File: config.mk
export PLATFORM = ihp-sg13g2
export DESIGN_NAME = uart_tx_scheduler
export DESIGN_NICKNAME = d
export VERILOG_FILES = /design/src/rtl/uart_ctrl_pkg.sv /design/src/rtl/uart_rr_arbiter.sv /design/src/rtl/uart_tx_scheduler.sv
export SDC_FILE = /design/constraint.sdc
export NUM_CORES = 1
export LEC_CHECK = 0
export BUFFER_PORTS_ARGS = -buffer_cell sg13g2_buf_2
export CORE_MARGIN = 24
export CORE_UTILIZATION = 33
export CTS_BUF_LIST = sg13g2_buf_8
export DETAILED_ROUTE_END_ITERATION = 8
export GPL_ROUTABILITY_DRIVEN = 0
export GPL_TIMING_DRIVEN = 1
export HOLD_SLACK_MARGIN = 0.02
export PLACE_DENSITY = 0.63
export SLEW_MARGIN = 0
export SYNTH_ARGS = -nofsm -noshare
export SYNTH_HDL_FRONTEND = slang
export SYNTH_HIERARCHICAL = 1
export SYNTH_SLANG_ARGS = --single-unit
File: constraint.sdc
create_clock -name clk -period 1.65 [get_ports clk]
set_input_delay 0.165 -clock clk [delete_from_list [all_inputs] [get_ports clk]]
set_output_delay 0.165 -clock clk [all_outputs]
set_load 0.05 [all_outputs]
File: src/rtl/uart_ctrl_pkg.sv
// Shared types and constants for the UART transmit scheduler and its arbiter.
// Baud codes match the encoding used by the transmitter and receiver.
package uart_ctrl_pkg;

   localparam int UART_WORD_W = 16;
   localparam int UART_BYTE_W = 8;

   localparam logic [2:0] BAUD_300    = 3'b000;
   localparam logic [2:0] BAUD_1200   = 3'b001;
   localparam logic [2:0] BAUD_4800   = 3'b010;
   localparam logic [2:0] BAUD_9600   = 3'b011;
   localparam logic [2:0] BAUD_19200  = 3'b100;
   localparam logic [2:0] BAUD_38400  = 3'b101;
   localparam logic [2:0] BAUD_57600  = 3'b110;
   localparam logic [2:0] BAUD_115200 = 3'b111;

   typedef enum logic [2:0] {
      IDLE    = 3'd0,
      WR      = 3'd1,
      WAIT_HI = 3'd2,
      WAIT_LO = 3'd3,
      GAP     = 3'd4
   } sched_state_t;

   function automatic logic [UART_BYTE_W-1:0] word_byte(input logic [UART_WORD_W-1:0] w,
                                                         input logic lo_sel);
      return lo_sel ? w[UART_BYTE_W-1:0] : w[UART_WORD_W-1:UART_BYTE_W];
   endfunction

endpackage

File: src/rtl/uart_rr_arbiter.sv
// Combinational round-robin pick: first requester at or after the pointer.
// The pointer itself is owned by the scheduler.
module uart_rr_arbiter #(
   parameter int NUM_REQ = 4,
   parameter int PTR_W   = $clog2(NUM_REQ)
) (
   input  logic [NUM_REQ-1:0] req,
   input  logic [PTR_W-1:0]   ptr,
   output logic [NUM_REQ-1:0] pick,
   output logic [PTR_W-1:0]   pick_idx
);

   // scan from the pointer, wrapping, and keep the first hit
   always_comb begin
      int               sum;
      logic [PTR_W-1:0] idx;
      logic             found;
      pick     = '0;
      pick_idx = '0;
      found    = 1'b0;
      sum      = 0;
      idx      = '0;
      for (int off = 0; off < NUM_REQ; off++) begin
         sum = int'(ptr) + off;
         idx = (sum >= NUM_REQ) ? PTR_W'(sum - NUM_REQ) : PTR_W'(sum);
         if (!found && req[idx]) begin
            found     = 1'b1;
            pick[idx] = 1'b1;
            pick_idx  = idx;
         end else begin
            found = found;
         end
      end
   end

endmodule

File: src/rtl/uart_tx_scheduler.sv
// Round-robin scheduler sharing one UART transmitter between NUM_REQ word sources.
// Each 16-bit word goes out as two frames, MSB byte first, followed by an idle gap.
module uart_tx_scheduler
   import uart_ctrl_pkg::*;
#(
   parameter int NUM_REQ      = 4,
   parameter int GAP_CYCLES   = 16,
   parameter int BUSY_TIMEOUT = 64
) (
   input  logic                           clk,
   input  logic                           reset,
   input  logic [NUM_REQ-1:0]             req,
   input  logic [UART_WORD_W*NUM_REQ-1:0] word_data,
   input  logic [2:0]                     cfg_baud_select,
   output logic [NUM_REQ-1:0]             grant,
   output logic                           done,
   output logic                           word_err,
   output logic [UART_BYTE_W-1:0]         Tx_Data,
   output logic                           Tx_WR,
   output logic                           Tx_EN,
   output logic [2:0]                     baud_select,
   input  logic                           Tx_BUSY
);

   localparam int               PTR_W    = $clog2(NUM_REQ);
   localparam logic [PTR_W-1:0] LAST_IDX = PTR_W'(NUM_REQ - 1);
   localparam logic [7:0]       TO_LIMIT = 8'(BUSY_TIMEOUT);
   localparam logic [7:0]       GAP_LAST = 8'(GAP_CYCLES - 1);

   sched_state_t             state_r, state_s;
   logic [UART_WORD_W-1:0]   words_s [NUM_REQ];
   logic [UART_WORD_W-1:0]   word_q_r, word_q_s;
   logic [NUM_REQ-1:0]       grant_r, grant_s, pick_s;
   logic [PTR_W-1:0]         ptr_r, ptr_s, idx_r, idx_s, pick_idx_s;
   logic                     byte_idx_r, byte_idx_s;
   logic [7:0]               to_cnt_r, to_cnt_s, gap_cnt_r, gap_cnt_s;
   logic [UART_BYTE_W-1:0]   tx_data_r, tx_data_s;
   logic                     tx_wr_r, tx_wr_s, tx_en_r, tx_en_s;
   logic [2:0]               baud_r, baud_s;
   logic                     done_r, done_s, err_r, err_s;

   for (genvar g = 0; g < NUM_REQ; g++) begin : g_word
      assign words_s[g] = word_data[UART_WORD_W*g +: UART_WORD_W];
   end

   uart_rr_arbiter #(.NUM_REQ(NUM_REQ), .PTR_W(PTR_W)) u_arb (
      .req      (req),
      .ptr      (ptr_r),
      .pick     (pick_s),
      .pick_idx (pick_idx_s)
   );

   // state and datapath registers
   always_ff @(posedge clk or negedge reset) begin
      if (!reset) begin
         state_r    <= IDLE;
         word_q_r   <= '0;
         grant_r    <= '0;
         ptr_r      <= '0;
         idx_r      <= '0;
         byte_idx_r <= 1'b0;
         to_cnt_r   <= 8'd0;
         gap_cnt_r  <= 8'd0;
         tx_data_r  <= '0;
         tx_wr_r    <= 1'b0;
         tx_en_r    <= 1'b0;
         baud_r     <= 3'b000;
         done_r     <= 1'b0;
         err_r      <= 1'b0;
      end else begin
         state_r    <= state_s;
         word_q_r   <= word_q_s;
         grant_r    <= grant_s;
         ptr_r      <= ptr_s;
         idx_r      <= idx_s;
         byte_idx_r <= byte_idx_s;
         to_cnt_r   <= to_cnt_s;
         gap_cnt_r  <= gap_cnt_s;
         tx_data_r  <= tx_data_s;
         tx_wr_r    <= tx_wr_s;
         tx_en_r    <= tx_en_s;
         baud_r     <= baud_s;
         done_r     <= done_s;
         err_r      <= err_s;
      end
   end

   // next-state and next-output logic; pulses default low, everything else holds
   always_comb begin
      state_s    = state_r;
      word_q_s   = word_q_r;
      grant_s    = grant_r;
      ptr_s      = ptr_r;
      idx_s      = idx_r;
      byte_idx_s = byte_idx_r;
      to_cnt_s   = to_cnt_r;
      gap_cnt_s  = gap_cnt_r;
      tx_data_s  = tx_data_r;
      tx_wr_s    = 1'b0;
      tx_en_s    = tx_en_r;
      baud_s     = baud_r;
      done_s     = 1'b0;
      err_s      = 1'b0;
      case (state_r)
         IDLE: begin
            if (|req) begin
               word_q_s   = words_s[pick_idx_s];
               baud_s     = cfg_baud_select;
               grant_s    = pick_s;
               idx_s      = pick_idx_s;
               tx_en_s    = 1'b1;
               tx_data_s  = word_byte(words_s[pick_idx_s], 1'b0);
               byte_idx_s = 1'b0;
               tx_wr_s    = 1'b1;
               state_s    = WR;
            end else begin
               state_s = IDLE;
            end
         end
         WR: begin
            to_cnt_s = 8'd0;
            state_s  = WAIT_HI;
         end
         WAIT_HI: begin
            if (Tx_BUSY) begin
               state_s = WAIT_LO;
            end else if (to_cnt_r == TO_LIMIT) begin
               done_s    = 1'b1;
               err_s     = 1'b1;
               gap_cnt_s = 8'd0;
               state_s   = GAP;
            end else begin
               to_cnt_s = (to_cnt_r == 8'hFF) ? to_cnt_r : to_cnt_r + 8'd1;
            end
         end
         WAIT_LO: begin
            if (Tx_BUSY) begin
               state_s = WAIT_LO;
            end else if (!byte_idx_r) begin
               tx_data_s  = word_byte(word_q_r, 1'b1);
               byte_idx_s = 1'b1;
               tx_wr_s    = 1'b1;
               state_s    = WR;
            end else begin
               done_s    = 1'b1;
               gap_cnt_s = 8'd0;
               state_s   = GAP;
            end
         end
         GAP: begin
            // grant stays visible during the done cycle, then drops with Tx_EN
            if (done_r) begin
               grant_s = '0;
               tx_en_s = 1'b0;
               ptr_s   = (idx_r == LAST_IDX) ? '0 : idx_r + 1'b1;
            end else begin
               grant_s = grant_r;
            end
            if (gap_cnt_r == GAP_LAST) begin
               state_s = IDLE;
            end else begin
               gap_cnt_s = gap_cnt_r + 8'd1;
            end
         end
         default: begin
            state_s = IDLE;
         end
      endcase
   end

   assign grant       = grant_r;
   assign done        = done_r;
   assign word_err    = err_r;
   assign Tx_Data     = tx_data_r;
   assign Tx_WR       = tx_wr_r;
   assign Tx_EN       = tx_en_r;
   assign baud_select = baud_r;

endmodule

==> results of run 1 <==
==> worst max-delay path: cells and delay by family, from the launching register on <==
kind | cells | cell delay (ns)
AO/OA/AOI/OAI | 4 | 0.46
multiplexers | 1 | 0.16
flip-flops | 1 | 0.22
AND/OR/NAND/NOR | 2 | 0.17
buffers and inverters | 2 | 0.37
==> where the power goes <==
group	internal (W)	switching (W)	total (W)
clock network	0.000410	0.000311	0.000722
logic	0.000768	0.000941	0.00171
registers	0.00235	0.000237	0.00259
total	0.00353	0.00149	0.00502
==> per-stage QoR <==
step	instances	hold WS (ns)	power, W
after global placement	385	0.291	0.00430
after CTS	399	0.169	0.00506
after global routing	399	0.166	0.00529
after floorplan	278	0.258	0.00391
final	399	0.179	0.00502
after detailed placement	385	0.297	0.00433
==> layout by cell type, fill, tap and decap left out, types with 3 or more instances in the layout <==
cell type / instances
sg13g2_inv_1: 21
sg13g2_a22oi_1: 8
sg13g2_nor2b_2: 3
sg13g2_nand3_1: 8
sg13g2_a21oi_1: 27
sg13g2_or4_1: 4
sg13g2_a221oi_1: 3
sg13g2_and2_1: 13
sg13g2_nor2_1: 23
sg13g2_mux2_1: 17
sg13g2_o21ai_1: 19
sg13g2_or2_1: 3
sg13g2_buf_2: 97
sg13g2_nor2_2: 3
sg13g2_buf_1: 18
sg13g2_xnor2_1: 3
sg13g2_nor3_1: 5
sg13g2_dfrbpq_1: 51
sg13g2_mux4_1: 16
sg13g2_and3_1: 3
sg13g2_nor4_1: 3
sg13g2_nand2_1: 18
sg13g2_a21o_1: 4
sg13g2_buf_8: 11
sg13g2_nor2b_1: 5
==> path summary, 6_finish.rpt <==
check | startpoint | endpoint | slack (ns) | depth (start not counted)
max | ptr_r[1] | Tx_Data[7] | 0.14 | 9
min | cfg_baud_select[2] | baud_select[2] | 0.18 | 2
max reg2reg | ptr_r[1] | Tx_Data[7] | 0.14 | 9
min reg2reg | Tx_Data[1] | Tx_Data[1] | 0.30 | 2
max in group asynchronous | reset | to_cnt_r[1] | 0.90 | 3
min in group asynchronous | reset | Tx_Data[0] | 0.23 | 1
==> flip-flops by register name, indices dropped and copies added, names as in the netlist <==
name	count
Tx_EN	1
Tx_Data	8
grant	4
idx_r	2
byte_idx_r	1
Tx_WR	1
state_r	3
ptr_r	2
word_q_r	8
done	1
baud_select	3
word_err	1
to_cnt_r	8
gap_cnt_r	8
==> metal layers <==
| layer | vias up | wire length, um |
|---|---|---|
| Metal1 | 1306 | - |
| Metal2 | 1096 | 5500 |
| Metal3 | 14 | 5950 |
| Metal4 | 0 | 44 |
| Metal5 | - | 0 |
==> kinds of logic (layout without fill, tap and decap cells) <==
logic type / after synthesis / count (layout) / synth area share (%)
buffers and inverters: 27 / 148 / 5.78
XOR/XNOR: 5 / 5 / 1.36
flip-flops: 51 / 51 / 46.8
AND/OR/NAND/NOR: 101 / 101 / 17.6
AO/OA/AOI/OAI: 61 / 61 / 11.2
multiplexers: 33 / 33 / 17.2
==> layout make-up <==
cell class | count | share of cell area [%]
Timing Repair Buffer | 117 | 16.5
Clock buffer | 9 | 3.31
Sequential cell | 51 | 38.9
Inverter | 17 | 1.47
Clock inverter | 5 | 0.424
Multi-Input combinational cell | 200 | 39.4
==> flow_summary.json, run 1 <==
{
  "grt_overflow": 0,
  "synthFlopType": "sg13g2_dfrbpq_1",
  "synth_top_area_share_pct": 46.8,
  "grt_util_all_layers_pct": 5.13,
  "die_h_um": 175,
  "worst-endpoint-required_ns": 1.70,
  "report.final.slew_viol_count": 0,
  "final_antenna_net_count": 0,
  "grt_start_max_net_pins": 9,
  "worst_ep_arrival_time_ns": 1.56,
  "cts_made_buffers": 9,
  "total_length_of_routed_wires_um": 11500,
  "die_w_um": 175,
  "seq_area_um2": 2500,
  "period_share_pct": 91.5,
  "timing.final.ws_setup_ns": 0.141,
  "post-route-util_pct": 41.9,
  "finalClockSkew_ns": 0.00284,
  "worst_skew_pair.late_latency_ns": 0.18,
  "power_density_nw_per_um2": 782,
  "first_iter_violations": 136,
  "post_cts_setup_driven_buffer_insertion_count": 0,
  "cts-root-buf": "sg13g2_buf_8",
  "tns_ns": 0,
  "area_of_the_multi_input_gates_um2": 2530,
  "cts_resized": 0,
  "unrepaired_setup_endpoints_after_global_routing": "false",
  "die_area_um2": 30700,
  "clockBufferDepth": 2,
  "worst_slew_margin_rel_pct": 87.5,
  "grt_antenna_before_repair": 0,
  "drive_above_1_share_pct": 29.8,
  "io-pin-count": 93,
  "holdCritPathClass": "in2reg",
  "tritoncts": "built",
  "dominant_cells_by_area_after_synthesis": "sg13g2_dfrbpq_1, sg13g2_mux4_1, sg13g2_mux2_1",
  "core_um2": 15300,
  "cts.clk_slew.worst_paths_ns": 0.03,
  "filler_cell_count": 934,
  "setup_viol_count_final": 0,
  "synth_warnings": 4,
  "drt_pre_antenna_iters": 4,
  "post_synth_inst_count": 278,
  "final_layout_net_count": 470,
  "drv_fanout": 0,
  "leakagePower_nw": 594,
  "top_cells_by_instance_count_after_synthesis": "sg13g2_dfrbpq_1, sg13g2_a21oi_1, sg13g2_nor2_1",
  "place_hpwl_um": 9550,
  "portBuffers": 92,
  "cts_hold_repair.buffers": 0,
  "grt_most_used_layer": "Metal2",
  "first_global_vias": 2723,
  "postSynthNetCount": 352,
  "worstPathCellList": "buf_1 -> nor2b_2 -> a22oi_1 -> a22oi_1 -> buf_2 -> mux4_1 -> and2_1 -> a21oi_1 -> a21oi_1",
  "cts.sinks": 51,
  "grt_pass1_wl_um": 17800,
  "end_kind": "flip-flop",
  "timing_worst_slew_pin_value_ns": 0.313,
  "cts_max_level": 3,
  "n_antenna_cell": 0,
  "placed_area_um2": 6180,
  "post-synth-top-count-cell": "sg13g2_dfrbpq_1",
  "run_status": "finished clean",
  "groute.layer.metal3.usage_pct": 9.41,
  "grt_use_metal4_pct": 0,
  "syn_avg_cell_area_um2": 19.2,
  "remaining_drc_errors": 0,
  "critical_path.max_fanout": 6,
  "yosysTopAreaCell": "sg13g2_dfrbpq_1",
  "vdd_ir_drop_max_mv": 4.66,
  "vias": 2416,
  "netlist-cell-type-count": 36,
  "final_period_minus_worst_setup_slack_ns": 1.51,
  "via_per_inst": 6.06,
  "fmax_mhz": 663,
  "mappedNetlistArea_um2": 5340,
  "fin_hold_viols": 0,
  "grt_util_metal2_pct": 11.2,
  "pre_cts_ws_ns": 0.166,
  "crit_path_top_delay_cell": "sg13g2_a22oi_1",
  "final_cell_area_um2": 6420,
  "cap_viol_max_count": 0,
  "initial_cell_density_of_the_core_pct": 34.8,
  "crit_path_start_kind": "flip-flop",
  "sequential_cell_area_fraction_in_the_yosys_report_pct": 46.8,
  "timing.setup.critical_path_class": "reg2reg",
  "critical_path.max_stage_delay_ns": 0.24,
  "synth_seq_cells": 51,
  "routed_wire_length_per_instance_um": 28.8,
  "area.growth.synth_to_final_pct": 20.3,
  "tap_cell_count": 0,
  "placementRows": 32
}
Note: power is estimated with default switching activity, not from simulation.
==> inputs of run 2 (changes only) <==
--- a/config.mk
+++ b/config.mk
@@ -13,9 +13,8 @@
 export GPL_ROUTABILITY_DRIVEN = 0
 export GPL_TIMING_DRIVEN = 1
 export HOLD_SLACK_MARGIN = 0.02
-export PLACE_DENSITY = 0.63
+export PLACE_DENSITY = 0.62
 export SLEW_MARGIN = 0
 export SYNTH_ARGS = -nofsm -noshare
 export SYNTH_HDL_FRONTEND = slang
-export SYNTH_HIERARCHICAL = 1
 export SYNTH_SLANG_ARGS = --single-unit
==> flow_summary.json, run 2 <==
{
  "first_global_vias": 2584,
  "worstPathBufferInverterCount": 2,
  "r2r_cell_count": 7,
  "ff2ff_setup_slack_ns": 0.18,
  "critical_path.max_fanout": 7,
  "tritoncts": "built",
  "placed_area_um2": 6180,
  "fin_hold_viols": 0,
  "die_w_um": 176,
  "tns_ns": 0,
  "critical_path.max_stage_delay_ns": 0.26,
  "worstPathCellList": "buf_1 -> nand2_1 -> a21oi_1 -> a221oi_1 -> buf_2 -> mux4_1 -> mux2_1",
  "grt_antenna_before_repair": 0,
  "syn_avg_cell_area_um2": 19.8,
  "remaining_drc_errors": 0,
  "hold_slack_ns": 0.182,
  "top_cells_by_instance_count_after_synthesis": "sg13g2_dfrbpq_1, sg13g2_o21ai_1, sg13g2_mux2_1",
  "regToRegStartpoint": "ptr_r[1]",
  "final_period_minus_worst_setup_slack_ns": 1.47,
  "final_layout_net_count": 464,
  "cts_max_level": 3,
  "post_synth_inst_count": 272,
  "timing_worst_slew_pin_value_ns": 0.325,
  "portBuffers": 92,
  "finalClockSkew_ns": 0.00169,
  "grt_util_all_layers_pct": 5.07,
  "die_area_um2": 30900,
  "route.metal4.wl_um": 214,
  "end_kind": "flip-flop",
  "routedLengthmetal2_um": 6060,
  "synth_warnings": 1,
  "yosysTopAreaCell": "sg13g2_dfrbpq_1",
  "initial_cell_density_of_the_core_pct": 33.8,
  "setup_viol_count_final": 0,
  "grt_pass1_wl_um": 17500,
  "dominant_combinational_cell_family_by_area_after_synthesis": "multiplexers",
  "drive_above_1_share_pct": 29.3,
  "drt_pre_antenna_iters": 4,
  "total_length_of_routed_wires_um": 11500,
  "dominant_cells_by_area_after_synthesis": "sg13g2_dfrbpq_1, sg13g2_mux4_1, sg13g2_mux2_1",
  "grt_overflow": 0,
  "synthFlopType": "sg13g2_dfrbpq_1",
  "synth-compound-area-share_pct": 9.91,
  "vias": 2381,
  "routed_wire_length_per_instance_um": 29.3,
  "hold_path_endpoint": "baud_select[2]",
  "n_antenna_cell": 0,
  "post_synth_mux_area_share_pct": 18.8,
  "tap_cell_count": 0,
  "final_antenna_net_count": 0,
  "holdCritPathClass": "in2reg",
  "cap_viol_max_count": 0,
  "worst-endpoint-required_ns": 1.71,
  "cts_hold_repair.buffers": 0,
  "cts.sinks": 51,
  "vdd_ir_drop_max_mv": 4.05,
  "crit_cells": 7,
  "final_common_cell": "sg13g2_buf_2",
  "dr_wl_metal3_um": 5250,
  "post_cts_setup_driven_buffer_insertion_count": 0,
  "hold_start": "cfg_baud_select[2]",
  "fmax_mhz": 678,
  "place_hpwl_um": 9450,
  "drv_fanout": 0,
  "crit_path_start_kind": "flip-flop",
  "leakagePower_nw": 630,
  "run_status": "finished clean",
  "mappedNetlistArea_um2": 5380,
  "netlist-cell-type-count": 36,
  "path_delay_family": "buffers and inverters",
  "timing.setup.critical_path_class": "reg2reg",
  "worst_skew_pair.late_latency_ns": 0.17,
  "die_h_um": 176,
  "synthSimpleGateAreaFrac_pct": 16.3,
  "placementRows": 33,
  "sequential_cell_area_fraction_in_the_yosys_report_pct": 46.4,
  "cts.clk_slew.worst_paths_ns": 0.03,
  "synth_seq_cells": 51,
  "final_cell_area_um2": 6420,
  "hold_depth": 2,
  "post-synth-top-count-cell": "sg13g2_dfrbpq_1",
  "first_iter_violations": 93,
  "area.growth.synth_to_final_pct": 19.3,
  "clockBufferDepth": 2,
  "power_density_nw_per_um2": 758,
  "worst_ep_arrival_time_ns": 1.53,
  "via_per_inst": 6.06,
  "yosys.area_share.xor_xnor_pct": 1.89,
  "cts-root-buf": "sg13g2_buf_8",
  "report.final.slew_viol_count": 0,
  "crit_path_top_delay_cell": "sg13g2_mux4_1",
  "cts_resized": 0,
  "core_um2": 15900,
  "grt_start_max_net_pins": 9,
  "postSynthNetCount": 346,
  "worst_r2r_endpoint": "word_q_r[5]",
  "final_cell_mix": "sg13g2_buf_2, sg13g2_dfrbpq_1, sg13g2_inv_1, sg13g2_buf_1, sg13g2_o21ai_1",
  "period_share_pct": 89.4,
  "worst_slew_margin_rel_pct": 87.0,
  "synth_top_area_share_pct": 46.4,
  "unrepaired_setup_endpoints_after_global_routing": "false",
  "io-pin-count": 93,
  "cts_made_buffers": 9
}
## run 2: how the worst max path moves through the flow
stage | from | endpoint | slack [ns]
after global routing | ptr_r[1] | word_q_r[5] | 0.06
final | ptr_r[1] | word_q_r[5] | 0.18
after detailed placement | ptr_r[1] | word_q_r[5] | 0.16
after CTS | ptr_r[1] | Tx_Data[5] | 0.15
after global placement | req[2] | Tx_Data[2] | 0.20
after floorplan | ptr_r[1] | word_q_r[6] | 0.37
## run 2: metrics by stage
step	util, %	total power, W	worst slack (ns)	cells
after global placement	38.8	0.00415	0.202	379
final	40.3	0.00486	0.175	393
after floorplan	-	0.00376	0.374	272
after global routing	40.3	0.00512	0.0605	393
after detailed placement	38.8	0.00418	0.159	379
after CTS	40.3	0.00491	0.151	393
## run 2: cell type report
| cell class | count | area [um2] |
|---|---|---|
| Clock buffer | 9 | 212 |
| Clock inverter | 5 | 27.2 |
| Inverter | 19 | 105 |
| Multi-Input combinational cell | 189 | 2520 |
| Timing Repair Buffer | 120 | 1050 |
| Sequential cell | 51 | 2500 |
| Fill cell | 978 | 9510 |
## run 2: cells by family (layout without fill, tap and decap cells)
logic type / Yosys count / count (layout)
DFF: 51 / 51
AOI/OAI and AO/OA: 52 / 52
muxes: 38 / 38
buffers and inverters: 32 / 153
and+or+nand+nor: 92 / 92
xor gates and xnor gates: 7 / 7
## run 2: report_power, final
group	switching [W]	internal, W
clock	0.000309	0.000411
combinational	0.000851	0.000777
sequential	0.000211	0.00230
## run 2: metal layers
metal   up-vias  GRT usage [%]  part of all wire (%)
Metal1     1285              -                     -
Metal2     1055           12.3                    53
Metal3       41           8.36                    46
Metal4        0              0                   1.9
Metal5        -              0                     0
